<file path="config.mk">
export PLATFORM = ihp-sg13g2
export DESIGN_NAME = cache_bus_responder_flat
export DESIGN_NICKNAME = d
export VERILOG_FILES = /design/src/rtl/cache_bus_responder_if.sv /design/src/rtl/cache_bus_responder.sv /design/src/flat_wrapper.sv
export SDC_FILE = /design/constraint.sdc
export NUM_CORES = 1
export LEC_CHECK = 0
export BUFFER_PORTS_ARGS = -buffer_cell sg13g2_buf_2
export CELL_PAD_IN_SITES_DETAIL_PLACEMENT = 1
export CELL_PAD_IN_SITES_GLOBAL_PLACEMENT = 1
export CORE_MARGIN = 18
export CORE_UTILIZATION = 41
export DETAILED_ROUTE_END_ITERATION = 12
export GPL_TIMING_DRIVEN = 0
export MAX_ROUTING_LAYER = Metal4
export PLACE_DENSITY_LB_ADDON = 0.1
export SLEW_MARGIN = 30
export SYNTH_ARGS = -nofsm -noshare
export SYNTH_HDL_FRONTEND = slang
export SYNTH_SLANG_ARGS = --single-unit
</file>
<file path="constraint.sdc">
create_clock -name clk -period 1.55 [get_ports clk]
set_input_delay 0.31 -clock clk [delete_from_list [all_inputs] [get_ports clk]]
set_output_delay 0.31 -clock clk [all_outputs]
set_load 0.01 [all_outputs]
</file>
<file path="src/rtl/cache_bus_responder_if.sv">
// ============================================================================
// Module      : cache_bus_responder_if
// Description : L2-cache <-> shared-bus responder signal bundle.
// Revision    : 1.0
// ============================================================================
`default_nettype none

interface cache_bus_responder_if #(
  parameter int CNT_W = 16
) ();
  logic             bus_valid;
  logic [2:0]       bus_op;
  logic [31:0]      bus_addr;
  logic             bus_ready;
  logic             snoop_valid;
  logic [1:0]       snoop_C;
  logic             done;
  logic             fill_valid;
  logic             op_err;
  logic [CNT_W-1:0] dram_rd_cntr;
  logic [CNT_W-1:0] dram_wr_cntr;

  modport master (
    output bus_valid, bus_op, bus_addr,
    input  bus_ready, snoop_valid, snoop_C, done, fill_valid, op_err,
           dram_rd_cntr, dram_wr_cntr
  );

  modport slave (
    input  bus_valid, bus_op, bus_addr,
    output bus_ready, snoop_valid, snoop_C, done, fill_valid, op_err,
           dram_rd_cntr, dram_wr_cntr
  );
endinterface

`default_nettype wire

</file>
<file path="src/rtl/cache_bus_responder.sv">
// ============================================================================
// Module      : cache_bus_responder
// Description : Shared-bus model for the L2 cache: snoop result, modelled
//               completion latency and DRAM transaction counters.
//               Optional trace output: define CACHE_BUS_TRACE_EN.
// Revision    : 1.0
// ============================================================================
`default_nettype none

module cache_bus_responder #(
  parameter int DRAM_LAT = 4,
  parameter int XFER_LAT = 2,
  parameter int CNT_W    = 16
) (
  input  wire logic             clk,
  input  wire logic             rstb_comb,
  cache_bus_responder_if.slave  bus
);

  localparam logic [2:0]       c_OP_READ   = 3'd1;
  localparam logic [2:0]       c_OP_WRITE  = 3'd2;
  localparam logic [2:0]       c_OP_INV    = 3'd3;
  localparam logic [2:0]       c_OP_RWIM   = 3'd4;
  localparam logic [7:0]       c_DRAM_WAIT = 8'(DRAM_LAT - 1);
  localparam logic [7:0]       c_XFER_WAIT = 8'(XFER_LAT - 1);
  localparam logic [CNT_W-1:0] c_CNT_MAX   = '1;
  localparam logic [CNT_W-1:0] c_CNT_ONE   = CNT_W'(1);

  typedef enum logic [1:0] {
    ST_IDLE     = 2'd0,
    ST_SNOOP    = 2'd1,
    ST_MEM_WAIT = 2'd2,
    ST_DONE     = 2'd3
  } state_e;

  state_e           r_state;
  state_e           w_next;
  logic [7:0]       r_lat_cnt;
  logic [7:0]       w_lat_cnt_next;
  logic [2:0]       r_op;
  logic [31:0]      r_addr;
  logic [1:0]       r_snoop_c;
  logic [CNT_W-1:0] r_rd_cnt;
  logic [CNT_W-1:0] r_wr_cnt;
  logic             w_rd_inc;
  logic             w_wr_inc;
  logic             w_in_legal;
  logic             w_op_legal;
  logic             w_fill_op;
  logic [1:0]       w_snoop_c;
  logic             w_hitm;
  logic             w_addr_unused;

  assign w_in_legal = (bus.bus_op != 3'd0) && (bus.bus_op <= c_OP_RWIM);
  assign w_op_legal = (r_op != 3'd0) && (r_op <= c_OP_RWIM);
  assign w_fill_op  = (r_op == c_OP_READ) || (r_op == c_OP_RWIM);
  assign w_snoop_c  = r_addr[1] ? 2'b10 : {1'b0, r_addr[0]};
  assign w_hitm     = (w_snoop_c == 2'b01);
  // Upper address bits are kept for the optional trace only.
  assign w_addr_unused = ^r_addr[31:2];

  always_comb begin
    w_next           = r_state;
    w_lat_cnt_next   = r_lat_cnt;
    w_rd_inc         = 1'b0;
    w_wr_inc         = 1'b0;
    bus.bus_ready    = 1'b0;
    bus.snoop_valid  = 1'b0;
    bus.done         = 1'b0;
    bus.fill_valid   = 1'b0;
    bus.op_err       = 1'b0;
    bus.snoop_C      = r_snoop_c;
    bus.dram_rd_cntr = r_rd_cnt;
    bus.dram_wr_cntr = r_wr_cnt;
    case (r_state)
      ST_IDLE: begin
        bus.bus_ready = 1'b1;
        if (bus.bus_valid) begin
          w_next = w_in_legal ? ST_SNOOP : ST_DONE;
        end
      end
      ST_SNOOP: begin
        bus.snoop_valid = 1'b1;
        bus.snoop_C     = w_snoop_c;
        if (r_op == c_OP_INV) begin
          w_next = ST_DONE;
        end else begin
          w_next = ST_MEM_WAIT;
          // A modified line elsewhere is supplied cache-to-cache and flushed to DRAM.
          if (w_fill_op && w_hitm) begin
            w_lat_cnt_next = c_XFER_WAIT;
            w_wr_inc       = 1'b1;
          end else begin
            w_lat_cnt_next = c_DRAM_WAIT;
            w_rd_inc       = w_fill_op;
            w_wr_inc       = (r_op == c_OP_WRITE);
          end
        end
      end
      ST_MEM_WAIT: begin
        if (r_lat_cnt == 8'd0) begin
          w_next = ST_DONE;
        end else begin
          w_lat_cnt_next = r_lat_cnt - 8'd1;
        end
      end
      ST_DONE: begin
        bus.done       = 1'b1;
        bus.fill_valid = w_fill_op;
        bus.op_err     = ~w_op_legal;
        w_next         = ST_IDLE;
      end
      default: w_next = ST_IDLE;
    endcase
  end

  always_ff @(posedge clk or negedge rstb_comb) begin
    if (!rstb_comb) begin
      r_state   <= ST_IDLE;
      r_lat_cnt <= 8'd0;
      r_op      <= 3'd0;
      r_addr    <= 32'd0;
      r_snoop_c <= 2'b00;
      r_rd_cnt  <= '0;
      r_wr_cnt  <= '0;
    end else begin
      r_state   <= w_next;
      r_lat_cnt <= w_lat_cnt_next;
      if (r_state == ST_IDLE && bus.bus_valid) begin
        r_op   <= bus.bus_op;
        r_addr <= bus.bus_addr;
      end
      if (r_state == ST_SNOOP) begin
        r_snoop_c <= w_snoop_c;
      end
      if (w_rd_inc && r_rd_cnt != c_CNT_MAX) begin
        r_rd_cnt <= r_rd_cnt + c_CNT_ONE;
      end
      if (w_wr_inc && r_wr_cnt != c_CNT_MAX) begin
        r_wr_cnt <= r_wr_cnt + c_CNT_ONE;
      end
    end
  end

`ifdef CACHE_BUS_TRACE_EN
  function automatic string op_name(input logic [2:0] op);
    case (op)
      c_OP_READ:  return "READ";
      c_OP_WRITE: return "WRITE";
      c_OP_INV:   return "INVALIDATE";
      default:    return "RWIM";
    endcase
  endfunction

  function automatic string snoop_name(input logic [1:0] c);
    case (c)
      2'b00:   return "HIT";
      2'b01:   return "HITM";
      default: return "NOHIT";
    endcase
  endfunction

  always @(posedge clk) begin
    if (rstb_comb && r_state == ST_SNOOP) begin
      $display("BusOp: %s, Address: %08h, Snoop Result: %s",
               op_name(r_op), r_addr, snoop_name(w_snoop_c));
    end
    if (rstb_comb && r_state == ST_DONE && !w_op_legal) begin
      $display("BusOp: ILLEGAL %0d", r_op);
    end
  end
`endif

endmodule

`default_nettype wire

</file>
<file path="src/flat_wrapper.sv">
// flat-port wrapper written by rule: the top's interface ports become plain ports
module cache_bus_responder_flat 
#(
  parameter int DRAM_LAT = 4,
  parameter int XFER_LAT = 2,
  parameter int CNT_W    = 16
)
  (clk, rstb_comb, bus_bus_valid, bus_bus_op, bus_bus_addr, bus_bus_ready, bus_snoop_valid, bus_snoop_C, bus_done, bus_fill_valid, bus_op_err, bus_dram_rd_cntr, bus_dram_wr_cntr);
  cache_bus_responder_if #(.CNT_W(CNT_W)) bus_i ();
  input  wire logic clk;
  input  wire logic rstb_comb;
  input wire logic [$bits(bus_i.bus_valid)-1:0] bus_bus_valid;
  input wire logic [$bits(bus_i.bus_op)-1:0] bus_bus_op;
  input wire logic [$bits(bus_i.bus_addr)-1:0] bus_bus_addr;
  output wire logic [$bits(bus_i.bus_ready)-1:0] bus_bus_ready;
  output wire logic [$bits(bus_i.snoop_valid)-1:0] bus_snoop_valid;
  output wire logic [$bits(bus_i.snoop_C)-1:0] bus_snoop_C;
  output wire logic [$bits(bus_i.done)-1:0] bus_done;
  output wire logic [$bits(bus_i.fill_valid)-1:0] bus_fill_valid;
  output wire logic [$bits(bus_i.op_err)-1:0] bus_op_err;
  output wire logic [$bits(bus_i.dram_rd_cntr)-1:0] bus_dram_rd_cntr;
  output wire logic [$bits(bus_i.dram_wr_cntr)-1:0] bus_dram_wr_cntr;
  assign bus_i.bus_valid = bus_bus_valid;
  assign bus_i.bus_op = bus_bus_op;
  assign bus_i.bus_addr = bus_bus_addr;
  assign bus_bus_ready = bus_i.bus_ready;
  assign bus_snoop_valid = bus_i.snoop_valid;
  assign bus_snoop_C = bus_i.snoop_C;
  assign bus_done = bus_i.done;
  assign bus_fill_valid = bus_i.fill_valid;
  assign bus_op_err = bus_i.op_err;
  assign bus_dram_rd_cntr = bus_i.dram_rd_cntr;
  assign bus_dram_wr_cntr = bus_i.dram_wr_cntr;
  cache_bus_responder #(.DRAM_LAT(DRAM_LAT), .XFER_LAT(XFER_LAT), .CNT_W(CNT_W)) u_core (.clk(clk), .rstb_comb(rstb_comb), .bus(bus_i));
endmodule
</file>
==> results.cfg, run 1 <==
[route]
drtIter0Drc = 84
routed.top_layer = Metal4
ant_nets = 0
wl_metal2_um = 4590
wl_metal3_um = 3300
routedWlPerCell_um = 25.9
wl_um = 7950
wl_metal4_um = 56
vias = 1818
drc = 0
dr.pass1.iters = 4
avgViaCountPerCell = 5.92

[placement]
gp_congestion = 0.619
port_buffers = 46
placed_cell_area_mm2 = 0.00477
dpl.hpwl_um = 6000

[timing]
hold_viol = 0
period_share_pct = 90.2
holdWs_ps = 269
drv_fanout = 0
tightest_slew_ps = 280
min_period_ps = 1400
skew_ps = 5.51
rsz0062_at_grt = no
setup_viol = 0
relSlewSlack_pct = 88.8
drv_slew = 0
max_freq_ghz = 0.715

[finish]
syn_to_final_growth_pct = 17.4
diodes = 0
post-route-cell-area_mm2 = 0.00502
drive_gt1_share_pct = 21.8
fin_util_pct = 50.2
fill_cells = 668
num-nets-final = 340

[floorplanning]
dieArea_mm2 = 0.0191
start_util_pct = 42.8
die_w_um = 138
ios = 77
core_area_mm2 = 0.0100
fp.dieH_um = 138
tap_cells = 0
fp-row-count = 26

[global_route]
grtUsageTotal_pct = 8.14
grt_max_degree = 9
overflow = 0
antenna_found_initial = 0
grt_pass1_vias = 1975
grt_pass1_wl_um = 12800

[worst_setup_path]
crit_required_ps = 1670
critPathLaunchType = register
crit_path_end_kind = register
worstPathArrival_ps = 1520
worstPathMaxFanout = 8
path_class = register to register

[clock_network]
htreeDepth = 3
cts_buffers = 9
cts_hold_buf = 0
clk_path_buf_depth = 2
root_buffer = buf_4
worstSkewPairLatency_ps = 230
clkSinkCount = 49
tritoncts = built
clk_pin_slew_worst_paths_ps = 50

[synth]
avgSynthCellArea_um2 = 18.9
ys_seq_area_share_pct = 56.1
synth_cell_types = 29
ys_warn_count = 1
syn_inst = 226
syn_area_mm2 = 0.00428
ys_ff_latch = 49
syn_nets = 264

[pwr]
p_total_mw = 3.30
power.density_mw_per_mm2 = 656
peakVddDrop_mv = 3.93
p_leak_nw = 310

[run]
maxCapViolations = 0

[run_status]
outcome = complete, no violations

[hold_path]
hold_path_class = input pin to register
-- cells in the mapped netlist --
master    number  share of area, %
a21o_1         4               1.2
a21oi_1       14               3.0
a221oi_1       1              0.34
a22oi_1        2              0.51
and2_1         4              0.85
and3_1         6               1.8
and4_1         6               2.0
buf_1          1              0.17
buf_4          1              0.34
dfrbpq_1      49                56
inv_1         13               1.7
mux2_1        10               4.2
nand2_1       18               3.1
nand2b_1       6               1.3
nand3_1       11               2.3
nand3b_1       1              0.30
nand4_1        4               1.0
nor2_1        16               2.7
nor2b_1        3              0.64
nor3_1         5               1.1
nor3_2         4               1.5
nor4_1         4               1.0
nor4_2         1              0.51
o21ai_1       13               2.8
or2_1          1              0.21
or3_1          2              0.59
or4_1          1              0.34
xnor2_1       17               5.8
xor2_1         8               2.7
-- kinds of logic after synthesis --
family          after synthesis  synth area share (%)
xor+xnor                     25                  8.48
simple gates                 93                  21.2
mux                          10                  4.24
compound gates               34                  7.76
buf+inv                      15                  2.16
flops                        49                  56.1
-- metrics by stage --
step	setup TNS, ps	std cells	setup WS, ps
floorplan	0	226	298
global placement	0	272	101
detailed placement	-250	282	-57.7
CTS	0	301	18.7
global route	0	307	29.1
finish	0	307	152
-- area by class of cell --
type | count | area [µm²] | area share (%)
plain buffers | 2 | 21.8 | 0.433
repair buffers | 65 | 570 | 11.3
inverters | 13 | 70.8 | 1.41
clock buffers | 9 | 131 | 2.60
multi-input cells | 162 | 1790 | 35.7
flip-flops and latches | 49 | 2400 | 47.8
clock inverters | 7 | 38.1 | 0.758
-- worst paths after layout --
kind / startpoint / end / slack, ps / cells after the start
setup / recovery: u_core.r_state[0] / u_core.bus.dram_rd_cntr[14] / 150 / 9
hold / removal: bus_bus_valid / u_core.r_state[1] / 270 / 3
setup reg to reg: u_core.r_state[0] / u_core.bus.dram_rd_cntr[14] / 150 / 9
hold reg to reg: u_core.r_lat_cnt[7] / u_core.r_lat_cnt[7] / 280 / 2
max in group asynchronous: rstb_comb / u_core.bus.dram_wr_cntr[2] / 760 / 3
min in group asynchronous: rstb_comb / u_core.r_state[0] / 500 / 2
-- layout by cell type, fill, tap and decap left out, drive strengths merged, types with 6 or more instances in the layout --
master and instances:
inv 20, o21ai 13, a21oi 14, xnor2 17, and3 6, nor2 16
nand2b 6, nand2 18, xor2 8, buf 76, and4 6, mux2 10
nor3 9, dfrbpq 49, nand3 11
-- sequential cells by signal (all words and copies together) (netlist names) --
| name | count |
|---|---|
| u_core.bus.dram_rd_cntr | 16 |
| u_core.bus.dram_wr_cntr | 16 |
| u_core.r_snoop_c | 2 |
| u_core.r_op | 3 |
| u_core.r_addr | 2 |
| u_core.r_lat_cnt | 8 |
| u_core.r_state | 2 |
-- critical path, cell delays in order (launching register included) --
cell and delay (ps):
dfrbpq_1 250, nand2b_1 80, buf_4 80, buf_2 120
nor4_2 130, buf_2 140, nand4_1 100, buf_2 120
nor3_2 90, mux2_1 170
-- routing by layer --
layer	global-route usage (%)	vias up
Metal4	0	0
Metal1	-	985
Metal2	15.8	816
Metal3	8.49	17
Metal5	-	-
-- what timing repair did --
item                                    4_1_cts  5_1_grt
endpoints found under the hold margin         0        0
resized for setup                             0        2
setup buffers                                 3        6
pin swaps                                     2        1
endpoints found under the setup margin        7       17
-- report_power, final --
part / internal [mW] / total, mW / switching [mW]
sequential: 1.98 / 2.12 / 0.143
clock: 0.228 / 0.515 / 0.287
combinational: 0.307 / 0.662 / 0.355
Power figures use the tool's default switching activity.
==> run 2, diff against run 1 <==
--- a/config.mk
+++ b/config.mk
@@ -5,6 +5,7 @@
 export SDC_FILE = /design/constraint.sdc
 export NUM_CORES = 1
 export LEC_CHECK = 0
+export ABC_AREA = 1
 export BUFFER_PORTS_ARGS = -buffer_cell sg13g2_buf_2
 export CELL_PAD_IN_SITES_DETAIL_PLACEMENT = 1
 export CELL_PAD_IN_SITES_GLOBAL_PLACEMENT = 1
==> run 2 against run 1 <==
  * The flow now finishes with violations (setup timing)
  * Worst setup slack worse by 310 ps
  * Global-route usage up 2.4 points
  * Utilization grew 6.6 points
  * Sequential power is essentially flat
  * Synthesized area increased by 10%
  * Largest power group unchanged
  * Hold slack lost 20 ps
  * Clock power up 3%
  * Register-to-register slack worse by 310 ps
  * Die area grew 7.5%
  * Routed wire length up 39%
  * Largest cell class unchanged
  * Highest routed layer unchanged
==> results.cfg, run 2 <==
[finish]
drive_gt1_share_pct = 32.5
num-nets-final = 504
final_cell_mix = buf_1 (70), buf_2 (56), nand2_2 (51), inv_1 (44), dfrbpq_1 (41)
fin_cells = 471
post-route-cell-area_mm2 = 0.00641
diodes = 0
fin_util_pct = 56.8
layout_commonest_cell = buf_1
syn_to_final_growth_pct = 36.0

[floorplanning]
start_util_pct = 41.8
ios = 77
dieArea_mm2 = 0.0205
tap_cells = 0
core_area_mm2 = 0.0113
fp.dieH_um = 143
fp-row-count = 28
die_w_um = 143

[worst_setup_path]
critPathLaunchType = register
path_class = register to register
crit_path_end_kind = register
r2r_start = u_core.bus.dram_rd_cntr[0]
crit_path_start = u_core.bus.dram_rd_cntr[0]
timing.reg2reg.setup_slack_ps = -160
worstPathMaxFanout = 7
crit_required_ps = 1670
worstPathArrival_ps = 1830

[global_route]
antenna_found_initial = 0
overflow = 0
grtUsageTotal_pct = 10.6
grt_max_degree = 9
grt_pass1_wl_um = 17700
grt_pass1_vias = 2764

[pwr]
power.density_mw_per_mm2 = 552
p_total_mw = 3.54
peakVddDrop_mv = 4.75
p_leak_nw = 291

[synth]
ys_seq_area_share_pct = 50.9
syn_inst = 324
ys_warn_count = 1
yosysTopAreaCellShare_pct = 50.9
syn_nets = 362
synth_cell_types = 26
synth_common_cells = nand2_1 (84), dfrbpq_1 (49), inv_1 (41)
ys_ff_latch = 49
syn_area_mm2 = 0.00471
yosys.area.top_type = dfrbpq_1
avgSynthCellArea_um2 = 14.5
synth_ff_type = dfrbpq_1
synth.most_common_cell = nand2_1
synthTopCellsByArea = dfrbpq_1 (51%), nand2_1 (13%), nand3_1 (6.5%), inv_1 (4.7%), nor2_1 (4.6%)

[timing]
worst_slack_ps = -160
holdWs_ps = 249
drv_slew = 0
rsz0062_at_grt = yes
setup_viol = 28
relSlewSlack_pct = 89.5
min_period_ps = 1710
drv_fanout = 0
tightest_slew_ps = 262
final.setup.tns_ps = -2820
hold_viol = 0
period_share_pct = 110
skew_ps = 5.74
max_freq_ghz = 0.585

[route]
routedWlPerCell_um = 23.5
dr.pass1.iters = 6
avgViaCountPerCell = 5.57
vias = 2622
drtIter0Drc = 154
ant_nets = 0
drc = 0
wl_um = 11100

[clock_network]
tritoncts = built
cts_hold_buf = 0
worstSkewPairLatency_ps = 240
clk_path_buf_depth = 2
cts_buffers = 9
clkSinkCount = 49
clk_pin_slew_worst_paths_ps = 50
root_buffer = buf_4
htreeDepth = 3

[placement]
gp_congestion = 0.588
preCtsSetupSlack_ps = -697
placed_cell_area_mm2 = 0.00529
dp.cells = 386
dpl.hpwl_um = 6910
port_buffers = 46

[run_status]
outcome = finished, violations left
violations = setup timing

[run]
maxCapViolations = 0

[hold_path]
hold_path_class = input pin to register
hold_path.startpoint = bus_bus_addr[1]
## run 2: changes by cell type after synthesis, moves of 4 or more
cell / previous run / this run
and3_1: 6 / 0
nor2_1: 16 / 30
inv_1: 13 / 41
nor4_1: 4 / 0
mux2_1: 10 / 1
nand3_1: 11 / 34
nand2_2: 0 / 5
nand2_1: 18 / 84
and4_1: 6 / 0
xnor2_1: 17 / 7
## run 2: routing by layer
metal   GRT usage [%]  vias to the layer above  wire, µm
Metal5              -                        -         0
Metal4          0.161                        0       331
Metal3           10.6                       53      4460
Metal2           20.9                     1202      6290
Metal1              -                     1367         -
## run 2: final timing paths
path,end,depth (start not counted)
max reg2reg,u_core.bus.dram_rd_cntr[6],13
min reg2reg,u_core.r_lat_cnt[7],2
max,u_core.bus.dram_rd_cntr[6],13
min in group asynchronous,u_core.bus.dram_rd_cntr[15],2
min,u_core.r_addr[1],3
max in group asynchronous,u_core.bus.dram_rd_cntr[12],3
## run 2: area by class of cell
cell class / count / area, µm²
fill: 788 / 4870
sequential: 49 / 2410
multi-input combinational: 227 / 2220
timing repair buffer: 131 / 1250
inverter: 41 / 230
clock buffer: 9 / 131
buffer: 7 / 125
clock inverter: 7 / 38.1
## run 2: where the power goes
group	total (mW)	internal, mW	switching [mW]
logic	0.877	0.349	0.528
clock network	0.528	0.228	0.300
registers	2.13	2.04	0.0970
total	3.54	2.61	0.925
## run 2: repair_timing
action	CTS	global route
pin swaps	16	21
setup endpoints to repair	32	36
setup buffers	73	16
gates resized for setup	39	49
## run 2: worst max-delay path, stage by stage, from the launching register on
cell and delay, ps:
dfrbpq_2 200, nand2_2 60, nor3_2 120, nand4_1 160, buf_2 130, nor3_2 110
nand4_1 160, nor3_2 140, nand3_1 100, buf_2 130, buf_1 80, nand2_2 110
nand2_2 70, nand2_2 40
## run 2: cells by family (layout without fill, tap and decap cells)
logic type / after synthesis / after routing / synth area share [%]
muxes: 1 / 1 / 0.385
DFF: 49 / 49 / 50.9
AOI/OAI and AO/OA: 32 / 32 / 6.50
and+or+nand+nor: 180 / 180 / 31.2
xor gates and xnor gates: 14 / 14 / 4.31
buffers and inverters: 48 / 195 / 6.70
==> run 3, diff against run 2 <==
--- a/config.mk
+++ b/config.mk
@@ -14,7 +14,7 @@
 export DETAILED_ROUTE_END_ITERATION = 12
 export GPL_TIMING_DRIVEN = 0
 export MAX_ROUTING_LAYER = Metal4
-export PLACE_DENSITY_LB_ADDON = 0.1
+export PLACE_DENSITY = 0.8
 export SLEW_MARGIN = 30
 export SYNTH_ARGS = -nofsm -noshare
 export SYNTH_HDL_FRONTEND = slang
==> constraint.sdc (replaced) <==
create_clock -name clk -period 1.55 [get_ports clk]
set_input_delay 0.155 -clock clk [delete_from_list [all_inputs] [get_ports clk]]
set_output_delay 0.155 -clock clk [all_outputs]
set_load 0.01 [all_outputs]
==> run 3 against run 2 <==
  * The flow still finishes with violations (setup timing)
  * Final area shrank 1.3%
  * Routed wire length grew 13%
  * Non-clock buffer count grew 4
  * Combinational power shrank 1%
  * Global-route usage grew 0.76 points
  * Total power is essentially flat
  * Count of clock-buffer cells in the layout is the same
  * First-iteration DRC count grew 29%
  * Hold slack lost 160 ps
  * Worst setup slack lost 68 ps
  * Critical path type unchanged
  * Critical endpoint is now u_core.bus.dram_rd_cntr[11]
  * Largest power group unchanged
==> results.cfg, run 3 (synthesized netlist as in run 2, its figures left out) <==
[run_status]
outcome = finished, violations left
violations = setup timing

[timing]
period_share_pct = 115
max_freq_ghz = 0.562
drv_fanout = 0
setup_viol = 30
holdWs_ps = 90.5
relSlewSlack_pct = 90.1
final.setup.tns_ps = -4170
worst_slack_ps = -229
skew_ps = 7.83
hold_viol = 0
drv_slew = 0
tightest_slew_ps = 249
min_period_ps = 1780
rsz0062_at_grt = yes

[worst_setup_path]
crit_path_end_kind = register
crit_top_cell = nor3_2
critPathLaunchType = register
crit_slowest_cell = nand4_1
cp_cell_sequence = nand2_2, nor3_2, nand4_1, nor3_2, nand4_1, nor3_2, buf_1, nand3_1, buf_2, buf_8, buf_16, nand2_2, nand2_1, nand2_1
crit_required_ps = 1680
cpPeakStageDelay_ps = 220
critical_path_buf_inv_count = 4
worstPathArrival_ps = 1900
path_class = register to register
worstPathMaxFanout = 8
path_delay_family = simple AND/OR/NAND/NOR gates

[run]
maxCapViolations = 0

[clock_network]
root_buffer = buf_4
tritoncts = built
clk_path_buf_depth = 2
htreeDepth = 3
clkSinkCount = 49
clk_pin_slew_worst_paths_ps = 50
cts_buffers = 9
cts_hold_buf = 0
worstSkewPairLatency_ps = 240

[global_route]
grt_pass1_vias = 2877
use_metal2_pct = 22.1
grtUsageTotal_pct = 11.3
grt_max_degree = 9
top_usage_layer = Metal2
overflow = 0
antenna_found_initial = 0
grt_use_metal3_pct = 11.4
grt_use_metal4_pct = 0.528
grt_pass1_wl_um = 18700

[route]
wl_metal4_um = 507
vias = 2756
dr.pass1.iters = 4
wl_metal2_um = 6990
drtIter0Drc = 199
avgViaCountPerCell = 5.80
ant_nets = 0
drc = 0
routedWlPerCell_um = 26.4
wl_metal3_um = 5020
wl_um = 12500

[finish]
num-nets-final = 508
final_cell_mix = buf_1 (78), nand2_1 (58), buf_2 (53), inv_1 (44), dfrbpq_1 (41)
layout_commonest_cell = buf_1
diodes = 0
fin_util_pct = 56.1
fin_cells = 475
drive_gt1_share_pct = 28.4
syn_to_final_growth_pct = 34.2
post-route-cell-area_mm2 = 0.00633

[placement]
dpl.hpwl_um = 7260
dp.cells = 386
placed_cell_area_mm2 = 0.00529
gp_congestion = 0.644
port_buffers = 46
preCtsSetupSlack_ps = -703

[pwr]
p_leak_nw = 289
power.density_mw_per_mm2 = 560
p_total_mw = 3.54
peakVddDrop_mv = 5.55

[floorplanning]
start_util_pct = 41.8
fp-row-count = 28
tap_cells = 0
ios = 77
fp.dieH_um = 143
die_w_um = 143
core_area_mm2 = 0.0113
dieArea_mm2 = 0.0205

[hold_path]
hold_path_class = input pin to register
[run 3: power by group]
part | total [mW] | switching, mW | internal [mW]
clock | 0.549 | 0.320 | 0.228
sequential | 2.13 | 0.0931 | 2.04
combinational | 0.864 | 0.531 | 0.333
total | 3.54 | 0.945 | 2.60
[run 3: worst min-delay path: stages]
cell     delay (ps)
buf_2            60
nor2_1           60
a21oi_1          30
[run 3: timing repair]
item                                    CTS  global route
endpoints found under the setup margin   32            37
setup buffers                            83            21
pin swaps                                17            22
gates resized for setup                  24            43
endpoints found under the hold margin     0             0
[run 3: final cells by class]
class / instances / area (µm²)
Fill cell: 801 / 4950
Multi-Input combinational cell: 227 / 2170
Timing Repair Buffer: 135 / 1230
Clock buffer: 9 / 131
Sequential cell: 49 / 2410
Buffer: 7 / 116
Clock inverter: 7 / 38.1
Inverter: 41 / 230
[run 3: routing by layer]
| layer | up-vias | part of all wire (%) |
|---|---|---|
| Metal1 | 1375 | - |
| Metal2 | 1317 | 56 |
| Metal3 | 64 | 40 |
| Metal4 | 0 | 4.1 |
| Metal5 | - | 0 |
[run 3: worst paths after layout]
| kind | from | to | slack, ps | cells past startpoint |
|---|---|---|---|---|
| worst max register to register | u_core.bus.dram_rd_cntr[1] | u_core.bus.dram_rd_cntr[11] | -230 | 14 |
| max in group asynchronous | rstb_comb | u_core.bus.dram_rd_cntr[5] | 940 | 3 |
| worst min-delay path | bus_bus_addr[1] | u_core.r_addr[1] | 90 | 3 |
| worst max-delay path | u_core.bus.dram_rd_cntr[1] | u_core.bus.dram_rd_cntr[11] | -230 | 14 |
| worst min register to register | u_core.r_lat_cnt[7] | u_core.r_lat_cnt[7] | 280 | 2 |
| min in group asynchronous | rstb_comb | u_core.bus.dram_rd_cntr[14] | 290 | 2 |
